File: src/rtl/bkm_pkg.sv
// Shared definitions for the BKM iteration sequencer.
//   state_e    : sequencer FSM states
//   DIG_*      : signed-digit encodings used on step_d_n
//   MODE_*     : operation mode (E = exponential, L = logarithm)
//   dig_neg()  : negate an encoded digit
package bkm_pkg;

  typedef enum logic [1:0] {
    ST_IDLE = 2'd0,
    ST_ITER = 2'd1,
    ST_LAST = 2'd2,
    ST_DONE = 2'd3
  } state_e;

  localparam logic [1:0] DIG_P1 = 2'b01;
  localparam logic [1:0] DIG_Z  = 2'b00;
  localparam logic [1:0] DIG_M1 = 2'b11;

  localparam logic MODE_E = 1'b0;
  localparam logic MODE_L = 1'b1;

  function automatic logic [1:0] dig_neg(input logic [1:0] d);
    logic [1:0] r;
    case (d)
      DIG_P1:  r = DIG_M1;
      DIG_M1:  r = DIG_P1;
      default: r = DIG_Z;
    endcase
    return r;
  endfunction

endpackage

File: src/rtl/bkm_digit_sel.sv
// Combinational BKM digit selection.
//   operand : W-bit two's complement operand feeding the decision
//   mode    : MODE_E or MODE_L; L-mode negates the chosen digit
//   digit   : encoded digit (DIG_P1 / DIG_Z / DIG_M1)
// The decision looks only at the top three bits of the operand, read as a
// signed value t: t >= 1 -> +1, t in {0,-1} -> 0, t <= -2 -> -1.
module bkm_digit_sel
  import bkm_pkg::*;
#(
  parameter int W = 8
) (
  input  logic signed [W-1:0] operand,
  input  logic                mode,
  output logic [1:0]          digit
);

  logic signed [2:0] t;
  logic [1:0]        raw;
  logic              unused_lsbs;

  assign t           = operand[W-1:W-3];
  assign unused_lsbs = ^operand[W-4:0];

  always_comb begin
    raw = DIG_Z;
    if (t >= 3'sd1) begin
      raw = DIG_P1;
    end else if (t <= -3'sd2) begin
      raw = DIG_M1;
    end
  end

  assign digit = (mode == MODE_L) ? dig_neg(raw) : raw;

endmodule

File: src/rtl/bkm_iter_ctrl.sv
// Folded-iteration sequencer for a single registered bkm_step instance.
// Accepts an operation in IDLE, runs N step iterations (ITER), captures the
// final step outputs (LAST) and pulses done for one enabled cycle (DONE).
//   clk, arst, srst, enable        : clock, async reset, sync reset, clock enable
//   start, mode_in, format_in      : operation request and its attributes
//   X0/Y0/u0/v0                    : initial operands
//   X_fb/Y_fb/u_fb/v_fb            : registered step outputs (1 cycle after step_ena)
//   busy, done                     : status; done is a one-cycle result strobe
//   step_ena/mode/format/n/d_n     : controls driven to bkm_step and its LUT
//   op_X/op_Y/op_u/op_v            : operands presented to bkm_step
//   X_res/Y_res/u_res/v_res        : final results, held until the next done
module bkm_iter_ctrl
  import bkm_pkg::*;
#(
  parameter int W     = 8,
  parameter int LOG2W = 3,
  parameter int N     = 8,
  parameter int LOG2N = 3
) (
  input  logic                    clk,
  input  logic                    arst,
  input  logic                    srst,
  input  logic                    enable,
  input  logic                    start,
  input  logic                    mode_in,
  input  logic [1:0]              format_in,
  input  logic signed [W-1:0]     X0,
  input  logic signed [W-1:0]     Y0,
  input  logic signed [W-1:0]     u0,
  input  logic signed [W-1:0]     v0,
  input  logic signed [W-1:0]     X_fb,
  input  logic signed [W-1:0]     Y_fb,
  input  logic signed [W-1:0]     u_fb,
  input  logic signed [W-1:0]     v_fb,
  output logic                    busy,
  output logic                    done,
  output logic                    step_ena,
  output logic                    step_mode,
  output logic [1:0]              step_format,
  output logic [LOG2N-1:0]        step_n,
  output logic [3:0]              step_d_n,
  output logic signed [W-1:0]     op_X,
  output logic signed [W-1:0]     op_Y,
  output logic signed [W-1:0]     op_u,
  output logic signed [W-1:0]     op_v,
  output logic signed [W-1:0]     X_res,
  output logic signed [W-1:0]     Y_res,
  output logic signed [W-1:0]     u_res,
  output logic signed [W-1:0]     v_res
);

  if (LOG2W != $clog2(W)) begin : g_bad_log2w
    $error("bkm_iter_ctrl: LOG2W must equal clog2(W)");
  end
  if (LOG2N < $clog2(N)) begin : g_bad_log2n
    $error("bkm_iter_ctrl: LOG2N too small for N");
  end

  state_e                state, state_nxt;
  logic [LOG2N-1:0]      n;
  logic                  mode_r;
  logic [1:0]            fmt_r;
  logic signed [W-1:0]   x_init, y_init, u_init, v_init;
  logic                  use_fb;
  logic signed [W-1:0]   sel_dx, sel_dy;
  logic [1:0]            dig_x, dig_y;

  always_ff @(posedge clk or posedge arst) begin
    if (arst) begin
      state <= ST_IDLE;
    end else if (enable) begin
      if (srst) begin
        state <= ST_IDLE;
      end else begin
        state <= state_nxt;
      end
    end
  end

  always_comb begin
    state_nxt = state;
    busy      = 1'b1;
    done      = 1'b0;
    step_ena  = 1'b0;
    case (state)
      ST_IDLE: begin
        busy = 1'b0;
        if (start) state_nxt = ST_ITER;
      end
      ST_ITER: begin
        step_ena = 1'b1;
        if (n == LOG2N'(N - 1)) state_nxt = ST_LAST;
      end
      ST_LAST: state_nxt = ST_DONE;
      ST_DONE: begin
        done      = 1'b1;
        state_nxt = ST_IDLE;
      end
      default: state_nxt = ST_IDLE;
    endcase
  end

  // Operation capture, iteration counter and result capture
  always_ff @(posedge clk or posedge arst) begin
    if (arst) begin
      n      <= '0;
      mode_r <= MODE_E;
      fmt_r  <= '0;
      x_init <= '0;
      y_init <= '0;
      u_init <= '0;
      v_init <= '0;
      X_res  <= '0;
      Y_res  <= '0;
      u_res  <= '0;
      v_res  <= '0;
    end else if (enable) begin
      if (srst) begin
        n      <= '0;
        mode_r <= MODE_E;
        fmt_r  <= '0;
        x_init <= '0;
        y_init <= '0;
        u_init <= '0;
        v_init <= '0;
        X_res  <= '0;
        Y_res  <= '0;
        u_res  <= '0;
        v_res  <= '0;
      end else begin
        case (state)
          ST_IDLE: begin
            if (start) begin
              n      <= '0;
              mode_r <= mode_in;
              fmt_r  <= format_in;
              x_init <= X0;
              y_init <= Y0;
              u_init <= u0;
              v_init <= v0;
            end
          end
          ST_ITER: n <= n + LOG2N'(1);
          ST_LAST: begin
            X_res <= X_fb;
            Y_res <= Y_fb;
            u_res <= u_fb;
            v_res <= v_fb;
          end
          default: ;
        endcase
      end
    end
  end

  // Operand mux: iteration 0 uses the captured operands, later iterations
  // take the step feedback; outside ITER the captured values are shown.
  assign use_fb = (state == ST_ITER) && (n != '0);
  assign op_X   = use_fb ? X_fb : x_init;
  assign op_Y   = use_fb ? Y_fb : y_init;
  assign op_u   = use_fb ? u_fb : u_init;
  assign op_v   = use_fb ? v_fb : v_init;

  // E-mode decides on (u,v), L-mode on (Y,X)
  assign sel_dx = (mode_r == MODE_L) ? op_Y : op_u;
  assign sel_dy = (mode_r == MODE_L) ? op_X : op_v;

  bkm_digit_sel #(.W(W)) u_dig_x (
    .operand (sel_dx),
    .mode    (mode_r),
    .digit   (dig_x)
  );

  bkm_digit_sel #(.W(W)) u_dig_y (
    .operand (sel_dy),
    .mode    (mode_r),
    .digit   (dig_y)
  );

  assign step_d_n    = (state == ST_ITER) ? {dig_x, dig_y} : 4'b0000;
  assign step_n      = n;
  assign step_mode   = mode_r;
  assign step_format = fmt_r;

endmodule

File: config.mk
export PLATFORM = ihp-sg13g2
export DESIGN_NAME = bkm_iter_ctrl
export DESIGN_NICKNAME = d
export VERILOG_FILES = /design/src/rtl/bkm_pkg.sv /design/src/rtl/bkm_digit_sel.sv /design/src/rtl/bkm_iter_ctrl.sv
export SDC_FILE = /design/constraint.sdc
export NUM_CORES = 1
export LEC_CHECK = 0
export ABC_CLOCK_PERIOD_IN_PS = 2500
export BUFFER_PORTS_ARGS = -buffer_cell sg13g2_buf_2
export CORE_MARGIN = 17
export CORE_UTILIZATION = 45
export DETAILED_ROUTE_END_ITERATION = 8
export PLACE_DENSITY = 0.73
export SETUP_SLACK_MARGIN = 0.5
export SKIP_LAST_GASP = 1
export SYNTH_ARGS = -nofsm -noshare
export SYNTH_HDL_FRONTEND = slang
export SYNTH_SLANG_ARGS = --single-unit
export TNS_END_PERCENT = 100
File: constraint.sdc
create_clock -name clk -period 2.5 [get_ports clk]
set_input_delay 0.75 -clock clk [delete_from_list [all_inputs] [get_ports clk]]
set_output_delay 0.75 -clock clk [all_outputs]
set_load 0.01 [all_outputs]
==> results by group, run 1 <==
Outcome
  – Status: complete, but fails checks
  – Failing checks: max-fanout violations

Clock network
  – CTS Sinks: 72
  – Htree depth: 4
  – CTS tree: done
  – Hold Buf Count CTS: 0
  – CTS buffer count: 17
  – CTS max path bufs: 2
  – Later-pin clock latency in the skew report: 0.33 ns
  – Clk root buf: buf_4
  – Clock transition at the registers of the reported paths: 0.03 ns

Drt
  – DR DRC count: 0
  – Vias: 3720
  – Wire per inst: 27.27 um
  – Initial DRC count: 213
  – DRT Pass-1 Iters: 4
  – Routed WL: 17370 um
  – Antenna-violating nets left: 0
  – Drt via density: 5.840

Synthesis
  – Most area-hungry cell type in the Yosys netlist: dfrbpq_1
  – Post-synthesis simple-gate area fraction: 20.47%
  – Seq/Total Area, Yosys: 50.44%
  – XOR/XNOR Fraction of Synth Area: 0%
  – Compound-gate portion of the synthesized area: 12.53%
  – Multiplexer share of the synthesized area: 11.31%
  – Synth Net Count: 488
  – Post-synthesis cell type count: 28
  – Syn_area_per_cell: 16.81 um2
  – Seq cells post-synth: 72
  – Largest family of logic cells by synthesized area: simple AND/OR/NAND/NOR gates
  – Total number of yosys warnings: 1
  – Syn Std Cell Area: 0.006993 mm2
  – Post-synth top area share: 50.44%
  – Post-Syn Instances: 416
  – Synth top area cells: dfrbpq_1 (50%), o21ai_1 (10%), nand2b_1 (8.6%), mux2_1 (8.0%), nand2_1 (7.8%)

Final layout
  – Ant. Diodes: 0
  – Filler cells: 788
  – Area grow syn2layout: 35.50%
  – Final #Nets: 703
  – Commonest non-fill, non-tap cell in the layout: buf_2
  – Area of the multi-input gates: 0.003121 mm2
  – Share of layout cells above drive strength 1: 31.40%
  – FF/Latch Area: 0.003534 mm2
  – Commonest cells after routing, fill and taps aside: buf_2 (155), o21ai_1 (79), nand2_1 (72)

STA
  – Worst slew pin tran: 0.5452 ns
  – Post-layout min period: 2.240 ns
  – Final setup vio count: 0
  – Setup Total Neg Slack: 0 ns
  – Worst Skew: 0.004501 ns
  – Hold Vio Cnt, Final: 0
  – Fmax: 0.4464 GHz
  – Fin. max-slew vios: 0
  – Fin worst setup slack: 0.2601 ns
  – Max-fanout violation count: 1
  – Slew headroom: 78.26%
  – Final Cycle Share: 89.60%
  – RSZ-0062 raised after global routing: true

Min path
  – Worst min path class: flip-flop to flip-flop

Critical path
  – Startpoint Class: flip-flop
  – Critical Path AT: 1.49 ns
  – Crit path top cell by count: buf_2
  – Worst path bufs/invs: 4
  – Max FO, Critical Path: 3
  – CP top delay family: buffers and inverters
  – Crit path cell chain: nand2b_2 > nor2_2 > buf_2 > buf_8 > buf_1 > mux2_1 > nor3_1 > a21o_1 > buf_2
  – CP max stage cell: dfrbpq_2
  – Slowest Stage Delay on Critical Path: 0.18 ns
  – WP data required: 1.75 ns
  – Crit end category: output port
  – CP Class: flip-flop to output port

Floorplan
  – # rows: 32
  – Die Y-Extent: 158.7 um
  – Die Footprint: 0.02517 mm2
  – Starting Density: 46.50%
  – Core area: 0.01504 mm2
  – Ports: 149
  – Die width: 158.7 um
  – Tap Count: 0

Power and ir drop
  – Leak Pwr: 418.8 nW
  – Pwr/cell area: 350.8 mW/mm2
  – Worst vdd ir: 11480 uV

GRT
  – Largest net degree at the start of global routing: 17
  – Vias in the first global route: 3802
  – GR Overflow Total: 0
  – First-pass GRT wire length: 26220 um
  – Total track usage: 9.139%
  – Initial antenna violation count: 0

Job
  – Max-cap violations: 0

Placed design
  – DP Worst Slack: 0.2795 ns
  – DP HPWL: 13370 um
  – IO buf count: 148
  – GPL Wtd Cong: 0.5382
## path summary, 6_finish.rpt
path | from | endpoint | slack [ns] | depth (start not counted)
worst max-delay path | state[1] | step_d_n[1] | 0.26 | 9
max in group asynchronous | arst | u_res[4] | 1.30 | 4
worst min-delay path | v_init[0] | v_init[0] | 0.28 | 2
worst min register to register | v_init[0] | v_init[0] | 0.28 | 2
min in group asynchronous | arst | v_init[5] | 0.85 | 3
worst max register to register | state[0] | y_init[7] | 0.86 | 8
## power breakdown
part           internal, mW  switching, mW  total, mW
logic                 0.414          0.336      0.750
clock network         0.492          0.319      0.811
registers              1.71         0.0501       1.76
## sequential cells by signal (all words and copies together) (netlist names)
register / cells
step_format: 2
u_init: 8
v_init: 8
state: 2
X_res: 8
step_n: 3
u_res: 8
step_mode: 1
Y_res: 8
y_init: 8
x_init: 8
v_res: 8
## repair_timing
item / CTS / global route
pin swaps: 6 / 3
gates resized for setup: 31 / 9
setup endpoints to repair: 34 / 35
setup buffers: 14 / 9
## per-stage QoR
step	instance area (um2)	util [%]	hold slack, ns	total power [mW]	std cells
2_1_floorplan	6995	-	0.2619	2.124	416
3_3_place_gp	8490	56.46	0.2706	2.366	589
3_5_place_dp	8490	56.46	0.2748	2.382	589
4_1_cts	9346	62.15	0.2853	3.297	628
5_1_grt	9475	63.01	0.2926	3.456	637
6_report	9475	63.01	0.2830	3.324	637
## synth_stat cells
| library cell | instances |
|---|---|
| buf_8 | 2 |
| nor3_1 | 9 |
| a21oi_1 | 1 |
| nand3_1 | 1 |
| dfrbpq_1 | 72 |
| nor3_2 | 1 |
| and3_1 | 1 |
| nand4_1 | 1 |
| nand2b_1 | 66 |
| or2_1 | 3 |
| nand2_1 | 75 |
| a221oi_1 | 2 |
| a22oi_1 | 3 |
| and2_1 | 2 |
| buf_2 | 1 |
| a21o_1 | 7 |
| nor2b_1 | 3 |
| nand2b_2 | 1 |
| or3_1 | 1 |
| nor4_1 | 1 |
| buf_4 | 5 |
| o21ai_1 | 79 |
| buf_1 | 23 |
| inv_1 | 13 |
| mux4_1 | 6 |
| nor2_2 | 1 |
| mux2_1 | 31 |
| nor2_1 | 5 |
## layout make-up
type / instances / share of cell area [%]
Sequential cell: 72 / 37.30
Multi-Input combinational cell: 300 / 32.94
Timing Repair Buffer: 227 / 24.38
Clock buffer: 17 / 4.136
Inverter: 13 / 0.7851
Clock inverter: 8 / 0.4596
## routing by layer
metal	routed length [um]	GRT usage [%]
Metal5	16	0
Metal3	7846	14.78
Metal4	523	0.08916
Metal2	8987	22.61
## cells by family (layout without fill, tap and decap cells)
kind of cell / count (synthesis) / count (layout)
AOI/OAI and AO/OA: 92 / 92
buffers and inverters: 44 / 265
DFF: 72 / 72
muxes: 37 / 37
and+or+nand+nor: 171 / 171
## worst min-delay path: cells and delay by family (launching register included)
kind             cells  cell delay (ns)
flip-flops           1             0.18
AND/OR/NAND/NOR      1             0.04
AO/OA/AOI/OAI        1             0.04
No activity file was read; power rests on OpenSTA's default activity.
==> inputs of run 2 (changes only) <==
--- a/config.mk
+++ b/config.mk
@@ -5,12 +5,13 @@
 export SDC_FILE = /design/constraint.sdc
 export NUM_CORES = 1
 export LEC_CHECK = 0
-export ABC_CLOCK_PERIOD_IN_PS = 2500
 export BUFFER_PORTS_ARGS = -buffer_cell sg13g2_buf_2
 export CORE_MARGIN = 17
 export CORE_UTILIZATION = 45
 export DETAILED_ROUTE_END_ITERATION = 8
+export MAX_ROUTING_LAYER = Metal4
 export PLACE_DENSITY = 0.73
+export REMOVE_ABC_BUFFERS = 1
 export SETUP_SLACK_MARGIN = 0.5
 export SKIP_LAST_GASP = 1
 export SYNTH_ARGS = -nofsm -noshare
==> results by group, run 2 (synthesis gave the netlist of run 1 again) <==
Critical path
  – Worst flop-to-flop path startpoint: state[1]
  – Endpoint of the worst register-to-register path: v_res[7]
  – WP data required: 1.75 ns (about the same)
  – Crit end category: output port
  – Max FO, Critical Path: 3 (unchanged)
  – R2R depth: 8 (unchanged)
  – CP Class: input pin to output port
  – Startpoint Class: input pin
  – Critical Path AT: 1.44 ns (-0.05 ns)
  – R2r setup slk: 1.03 ns (+0.17 ns)

Outcome
  – Failing checks: max-fanout violations
  – Status: complete, but fails checks

Drt
  – Wire per inst: 25.61 um (-6.1%)
  – WL Metal3: 7276 um (-7.3%)
  – Antenna-violating nets left: 0 (unchanged)
  – Initial DRC count: 174 (-18%)
  – DRT Pass-1 Iters: 4 (unchanged)
  – Routed WL: 16140 um (-7.1%)
  – Metal4 wire len: 270 um (-48%)
  – Metal2 WL: 8589 um (-4.4%)
  – Drt via density: 5.694 (-2.5%)
  – DR DRC count: 0 (unchanged)
  – Vias: 3587 (-3.6%)

Final layout
  – Share of layout cells above drive strength 1: 31.11% (-0.29 points)
  – Final instance area: 0.009368 mm2 (-1.1%)
  – Area grow syn2layout: 33.96%
  – Final #Nets: 696 (-1.0%)
  – Area of the multi-input gates: 0.003114 mm2 (-0.23%)
  – Ant. Diodes: 0 (unchanged)
  – Filler cells: 795 (+0.89%)
  – Commonest non-fill, non-tap cell in the layout: buf_2
  – Commonest cells after routing, fill and taps aside: buf_2 (152), o21ai_1 (79), nand2_1 (74)
  – FF/Latch Area: 0.003534 mm2 (unchanged)

Floorplan
  – Die width: 158.7 um (unchanged)
  – Tap Count: 0 (unchanged)
  – Starting Density: 46.50% (unchanged)
  – Core area: 0.01504 mm2 (unchanged)
  – # rows: 32 (unchanged)
  – Ports: 149 (unchanged)
  – Die Y-Extent: 158.7 um (unchanged)
  – Die Footprint: 0.02517 mm2 (unchanged)

GRT
  – First-pass GRT wire length: 25090 um (-4.3%)
  – Largest net degree at the start of global routing: 17 (unchanged)
  – GR Overflow Total: 0 (unchanged)
  – Total track usage: 11.90% (+2.8 points)
  – Vias in the first global route: 3790 (-0.32%)
  – Initial antenna violation count: 0 (unchanged)

Min path
  – Hold Path Depth: 2 (unchanged)
  – Critical hold path startpoint: u_res[6]
  – Hold endpoint: u_res[6]
  – Worst min path class: flip-flop to flip-flop

STA
  – Final setup vio count: 0 (unchanged)
  – Fmax: 0.4563 GHz (+2.2%)
  – Worst Skew: 0.002747 ns (-0.001754 ns)
  – Worst slew pin tran: 0.4209 ns (-0.1243 ns)
  – Max-fanout violation count: 1 (unchanged)
  – Hold WS: 0.2837 ns (+0.0006780 ns)
  – Hold Vio Cnt, Final: 0 (unchanged)
  – Final Cycle Share: 87.65% (-1.9 points)
  – RSZ-0062 raised after global routing: true
  – Fin. max-slew vios: 0 (unchanged)
  – Post-layout min period: 2.191 ns (-0.04859 ns)
  – Slew headroom: 83.21% (+5.0 points)

Placed design
  – DP HPWL: 12800 um (-4.3%)
  – Post-DP Area: 0.008464 mm2 (-0.30%)
  – GPL Wtd Cong: 0.6962 (+29%)
  – IO buf count: 148 (unchanged)

Clock network
  – CTS Sinks: 72 (unchanged)
  – CTS tree: done
  – Clk root buf: buf_4
  – CTS buffer count: 17 (unchanged)
  – Later-pin clock latency in the skew report: 0.33 ns (about the same)
  – Htree depth: 4 (unchanged)
  – Hold Buf Count CTS: 0 (unchanged)
  – Clock transition at the registers of the reported paths: 0.03 ns (about the same)
  – CTS max path bufs: 2 (unchanged)

Power and ir drop
  – Pwr/cell area: 350.3 mW/mm2 (-0.14%)
  – Worst vdd ir: 5918 uV (-48%)
  – Leak Pwr: 423.4 nW (+1.1%)

Job
  – Max-cap violations: 0 (unchanged)
run 2: changes by cell type in the layout (fill, tap and decap cells not counted):
cell	before	now
nand2_2	3	1
inv_1	19	20
buf_1	58	52
nand2_1	72	74
buf_8	23	27
buf_2	155	152
buf_4	1	2
inv_2	2	1
buf_16	7	4
run 2: final cells by class:
class                   count  share of cell area [%]
repair buffers            220                   23.61
flip-flops and latches     72                   37.73
clock buffers              17                   4.184
multi-input cells         300                   33.24
clock inverters             8                  0.4648
inverters                  13                  0.7747
run 2: worst max-delay path by stage:
stage	startpoint	endpoint	slack, ns	cells past startpoint
global placement	X_fb[6]	step_d_n[1]	0.36	5
CTS	state[1]	step_d_n[1]	0.31	7
finish	X_fb[6]	step_d_n[0]	0.31	6
floorplan	start	step_format[0]	-0.40	5
detailed placement	X_fb[6]	step_d_n[1]	0.33	5
global route	state[1]	step_d_n[1]	0.22	7
run 2: layer usage:
| layer | up-vias | part of all wire, % | GRT usage, % |
|---|---|---|---|
| Metal4 | 0 | 1.7 | 0 |
| Metal5 | - | 0 | - |
| Metal3 | 49 | 45 | 13.84 |
| Metal2 | 1653 | 53 | 21.26 |
| Metal1 | 1885 | - | - |
run 2: worst max-delay path, stage by stage:
cell and delay, ns:
buf_2 0.07, mux4_1 0.22, buf_1 0.10, nor3_1 0.14, nor3_2 0.07, buf_2 0.10
run 2: timing repair:
action | in CTS | in global routing
cloned | 0 | 0
endpoints found under the setup margin | 35 | 32
pin swaps | 8 | 2
endpoints found under the hold margin | 0 | 0
gates resized for setup | 31 | 11
setup buffers | 12 | 4
run 2: report_power, final:
| part | total [mW] | internal, mW | switching, mW |
|---|---|---|---|
| combinational | 0.706 | 0.395 | 0.311 |
| clock | 0.814 | 0.491 | 0.322 |
| sequential | 1.76 | 1.71 | 0.0487 |
| total | 3.28 | 2.60 | 0.682 |
run 2: metrics by stage:
step / TNS [ns] / power (mW) / utilization (%) / cells / setup slack [ns]
2_1_floorplan: -19.64 / 2.102 / - / 385 / -0.4011
3_3_place_gp: 0 / 2.358 / 56.29 / 589 / 0.3609
3_5_place_dp: 0 / 2.372 / 56.29 / 589 / 0.3333
4_1_cts: 0 / 3.266 / 61.55 / 626 / 0.3143
5_1_grt: 0 / 3.415 / 62.29 / 630 / 0.2159
6_report: 0 / 3.282 / 62.29 / 630 / 0.3087
==> inputs of run 3 (changes only) <==
--- a/config.mk
+++ b/config.mk
@@ -7,10 +7,10 @@
 export LEC_CHECK = 0
 export BUFFER_PORTS_ARGS = -buffer_cell sg13g2_buf_2
 export CORE_MARGIN = 17
-export CORE_UTILIZATION = 45
+export CORE_UTILIZATION = 48
 export DETAILED_ROUTE_END_ITERATION = 8
 export MAX_ROUTING_LAYER = Metal4
-export PLACE_DENSITY = 0.73
+export PLACE_DENSITY = 0.77
 export REMOVE_ABC_BUFFERS = 1
 export SETUP_SLACK_MARGIN = 0.5
 export SKIP_LAST_GASP = 1
==> results by group, run 3 (synthesis gave the netlist of run 1 again) <==
Drt
  – Metal2 WL: 8345 um (-2.8%)
  – Metal4 wire len: 514 um (+90%)
  – Wire per inst: 26.16 um (+2.1%)
  – WL Metal3: 7436 um (+2.2%)
  – Vias: 3534 (-1.5%)
  – DR DRC count: 0 (unchanged)
  – Drt via density: 5.673 (-0.37%)
  – DRT Pass-1 Iters: 4 (unchanged)
  – Antenna-violating nets left: 0 (unchanged)
  – Initial DRC count: 248 (+43%)
  – Routed WL: 16300 um (+0.99%)

Critical path
  – Max FO, Critical Path: 4 (+1)
  – Slowest Stage Delay on Critical Path: 0.27 ns (+0.05 ns)
  – R2R depth: 8 (unchanged)
  – Endpoint of the worst register-to-register path: u_init[7]
  – Crit end category: output port
  – Critical Path AT: 1.45 ns (about the same)
  – CP max stage cell: mux4_1
  – Worst path depth: 7 (+1)
  – Worst flop-to-flop path startpoint: state[0]
  – CP Class: flip-flop to output port
  – WP data required: 1.75 ns (about the same)
  – Crit path cell chain: nand2b_2 > nor2_2 > buf_8 > mux4_1 > a221oi_1 > a21o_1 > buf_2
  – CP top delay family: compound AO/OA/AOI/OAI gates
  – Worst path bufs/invs: 2 (-1)
  – Startpoint Class: flip-flop
  – R2r setup slk: 1.05 ns (+0.02 ns)

Floorplan
  – Die Y-Extent: 154.7 um (-2.5%)
  – Die Footprint: 0.02393 mm2 (-4.9%)
  – Ports: 149 (unchanged)
  – # rows: 31 (-3.1%)
  – Die width: 154.7 um (-2.5%)
  – Starting Density: 49.73% (+3.2 points)
  – Core area: 0.01406 mm2 (-6.5%)
  – Tap Count: 0 (unchanged)

Clock network
  – CTS max path bufs: 2 (unchanged)
  – CTS tree: done
  – Clock transition at the registers of the reported paths: 0.03 ns (about the same)
  – Later-pin clock latency in the skew report: 0.33 ns (about the same)
  – CTS buffer count: 17 (unchanged)
  – Htree depth: 4 (unchanged)
  – Clk root buf: buf_4
  – CTS Sinks: 72 (unchanged)

Final layout
  – Final instance area: 0.009092 mm2 (-2.9%)
  – Finished Layout Cells: 623 (-1.1%)
  – Area of the multi-input gates: 0.003117 mm2 (+0.12%)
  – Area grow syn2layout: 30.02%
  – Filler cells: 747 (-6.0%)
  – Commonest cells after routing, fill and taps aside: buf_2 (152), o21ai_1 (79), nand2_1 (74)
  – Commonest non-fill, non-tap cell in the layout: buf_2
  – Post-layout util: 64.66% (+2.4 points)
  – Final #Nets: 689 (-1.0%)
  – Ant. Diodes: 0 (unchanged)
  – Share of layout cells above drive strength 1: 30.02% (-1.1 points)
  – FF/Latch Area: 0.003533 mm2 (about the same)

GRT
  – Initial antenna violation count: 0 (unchanged)
  – First-pass GRT wire length: 25250 um (+0.63%)
  – Largest net degree at the start of global routing: 17 (unchanged)
  – Total track usage: 12.90% (+1.0 points)
  – GR Overflow Total: 0 (unchanged)
  – Vias in the first global route: 3692 (-2.6%)

Min path
  – Worst min path class: flip-flop to flip-flop
  – Critical hold path startpoint: Y_res[0]
  – Hold Path Depth: 2 (unchanged)
  – Hold endpoint: Y_res[0]

Placed design
  – IO buf count: 148 (unchanged)
  – Placed instance count: 590 (+0.17%)
  – Post-DP Area: 0.008457 mm2 (about the same)
  – DP HPWL: 13060 um (+2.0%)
  – GPL Wtd Cong: 0.7295 (+4.8%)

Outcome
  – Status: complete, but fails checks
  – Failing checks: max-fanout violations

STA
  – Fmax: 0.4539 GHz (-0.53%)
  – Post-layout min period: 2.203 ns (+0.01164 ns)
  – RSZ-0062 raised after global routing: true
  – Final Cycle Share: 88.12% (+0.47 points)
  – Final setup vio count: 0 (unchanged)
  – Fin. max-slew vios: 0 (unchanged)
  – Worst Skew: 0.003716 ns (+0.0009692 ns)
  – Slew headroom: 88.54% (+5.3 points)
  – Worst slew pin tran: 0.2872 ns (-0.1337 ns)
  – Max-fanout violation count: 1 (unchanged)
  – Hold Vio Cnt, Final: 0 (unchanged)

Power and ir drop
  – Pwr/cell area: 352.6 mW/mm2 (+0.65%)
  – Leak Pwr: 365.3 nW (-14%)
  – Worst vdd ir: 4504 uV (-24%)

Job
  – Max-cap violations: 0 (unchanged)
run 3: cell count changes in the layout (fill, tap and decap cells not counted), sizes merged:
cell / previous run / this run
buf: 237 / 230
run 3: metrics by stage:
step | hold slack (ns) | power (mW) | worst slack, ns | setup TNS, ns
floorplan | 0.2619 | 2.102 | -0.4011 | -19.64
global placement | 0.2704 | 2.356 | 0.3575 | 0
detailed placement | 0.2747 | 2.375 | 0.3154 | 0
CTS | 0.2842 | 3.210 | 0.3056 | 0
global route | 0.2973 | 3.337 | 0.2442 | 0
finish | 0.2816 | 3.206 | 0.2970 | 0
run 3: power breakdown:
group          switching (mW)  total [mW]  internal [mW]
clock network           0.316       0.808          0.491
registers              0.0484        1.76           1.71
logic                   0.306       0.637          0.332
total                   0.670        3.21           2.54
run 3: routing by layer:
metal | share of wire, % | global-route usage (%)
Metal3 | 46 | 14.89
Metal4 | 3.2 | 0.09526
Metal2 | 51 | 23.11
Metal5 | 0 | -
run 3: repair_timing:
item | CTS | global route
resized for setup | 19 | 6
hold endpoints to repair | 0 | 0
setup buffers | 6 | 2
hold buffers | 0 | 0
endpoints found under the setup margin | 36 | 35
pin swaps | 6 | 3
run 3: area by class of cell:
class,instances,share of cell area [%]
clock inverter,8,0.4789
inverter,13,0.7982
timing repair buffer,213,21.27
clock buffer,17,4.311
multi-input combinational,300,34.28
sequential,72,38.85
run 3: how the worst max path moves through the flow:
stage                          end  slack, ns     start
floorplan           step_format[0]      -0.40     start
detailed placement     step_d_n[1]       0.32   X_fb[5]
global placement       step_d_n[1]       0.36   X_fb[5]
CTS                    step_d_n[1]       0.31  state[1]
finish                 step_d_n[1]       0.30  state[1]
global route           step_d_n[1]       0.24  state[1]
run 3: worst reg2reg max path: cells and delay by family (launching register included):
| family | cells | stage delay [ns] |
|---|---|---|
| compound gates | 2 | 0.29 |
| buf+inv | 3 | 0.55 |
| flops | 1 | 0.19 |
| simple gates | 3 | 0.28 |
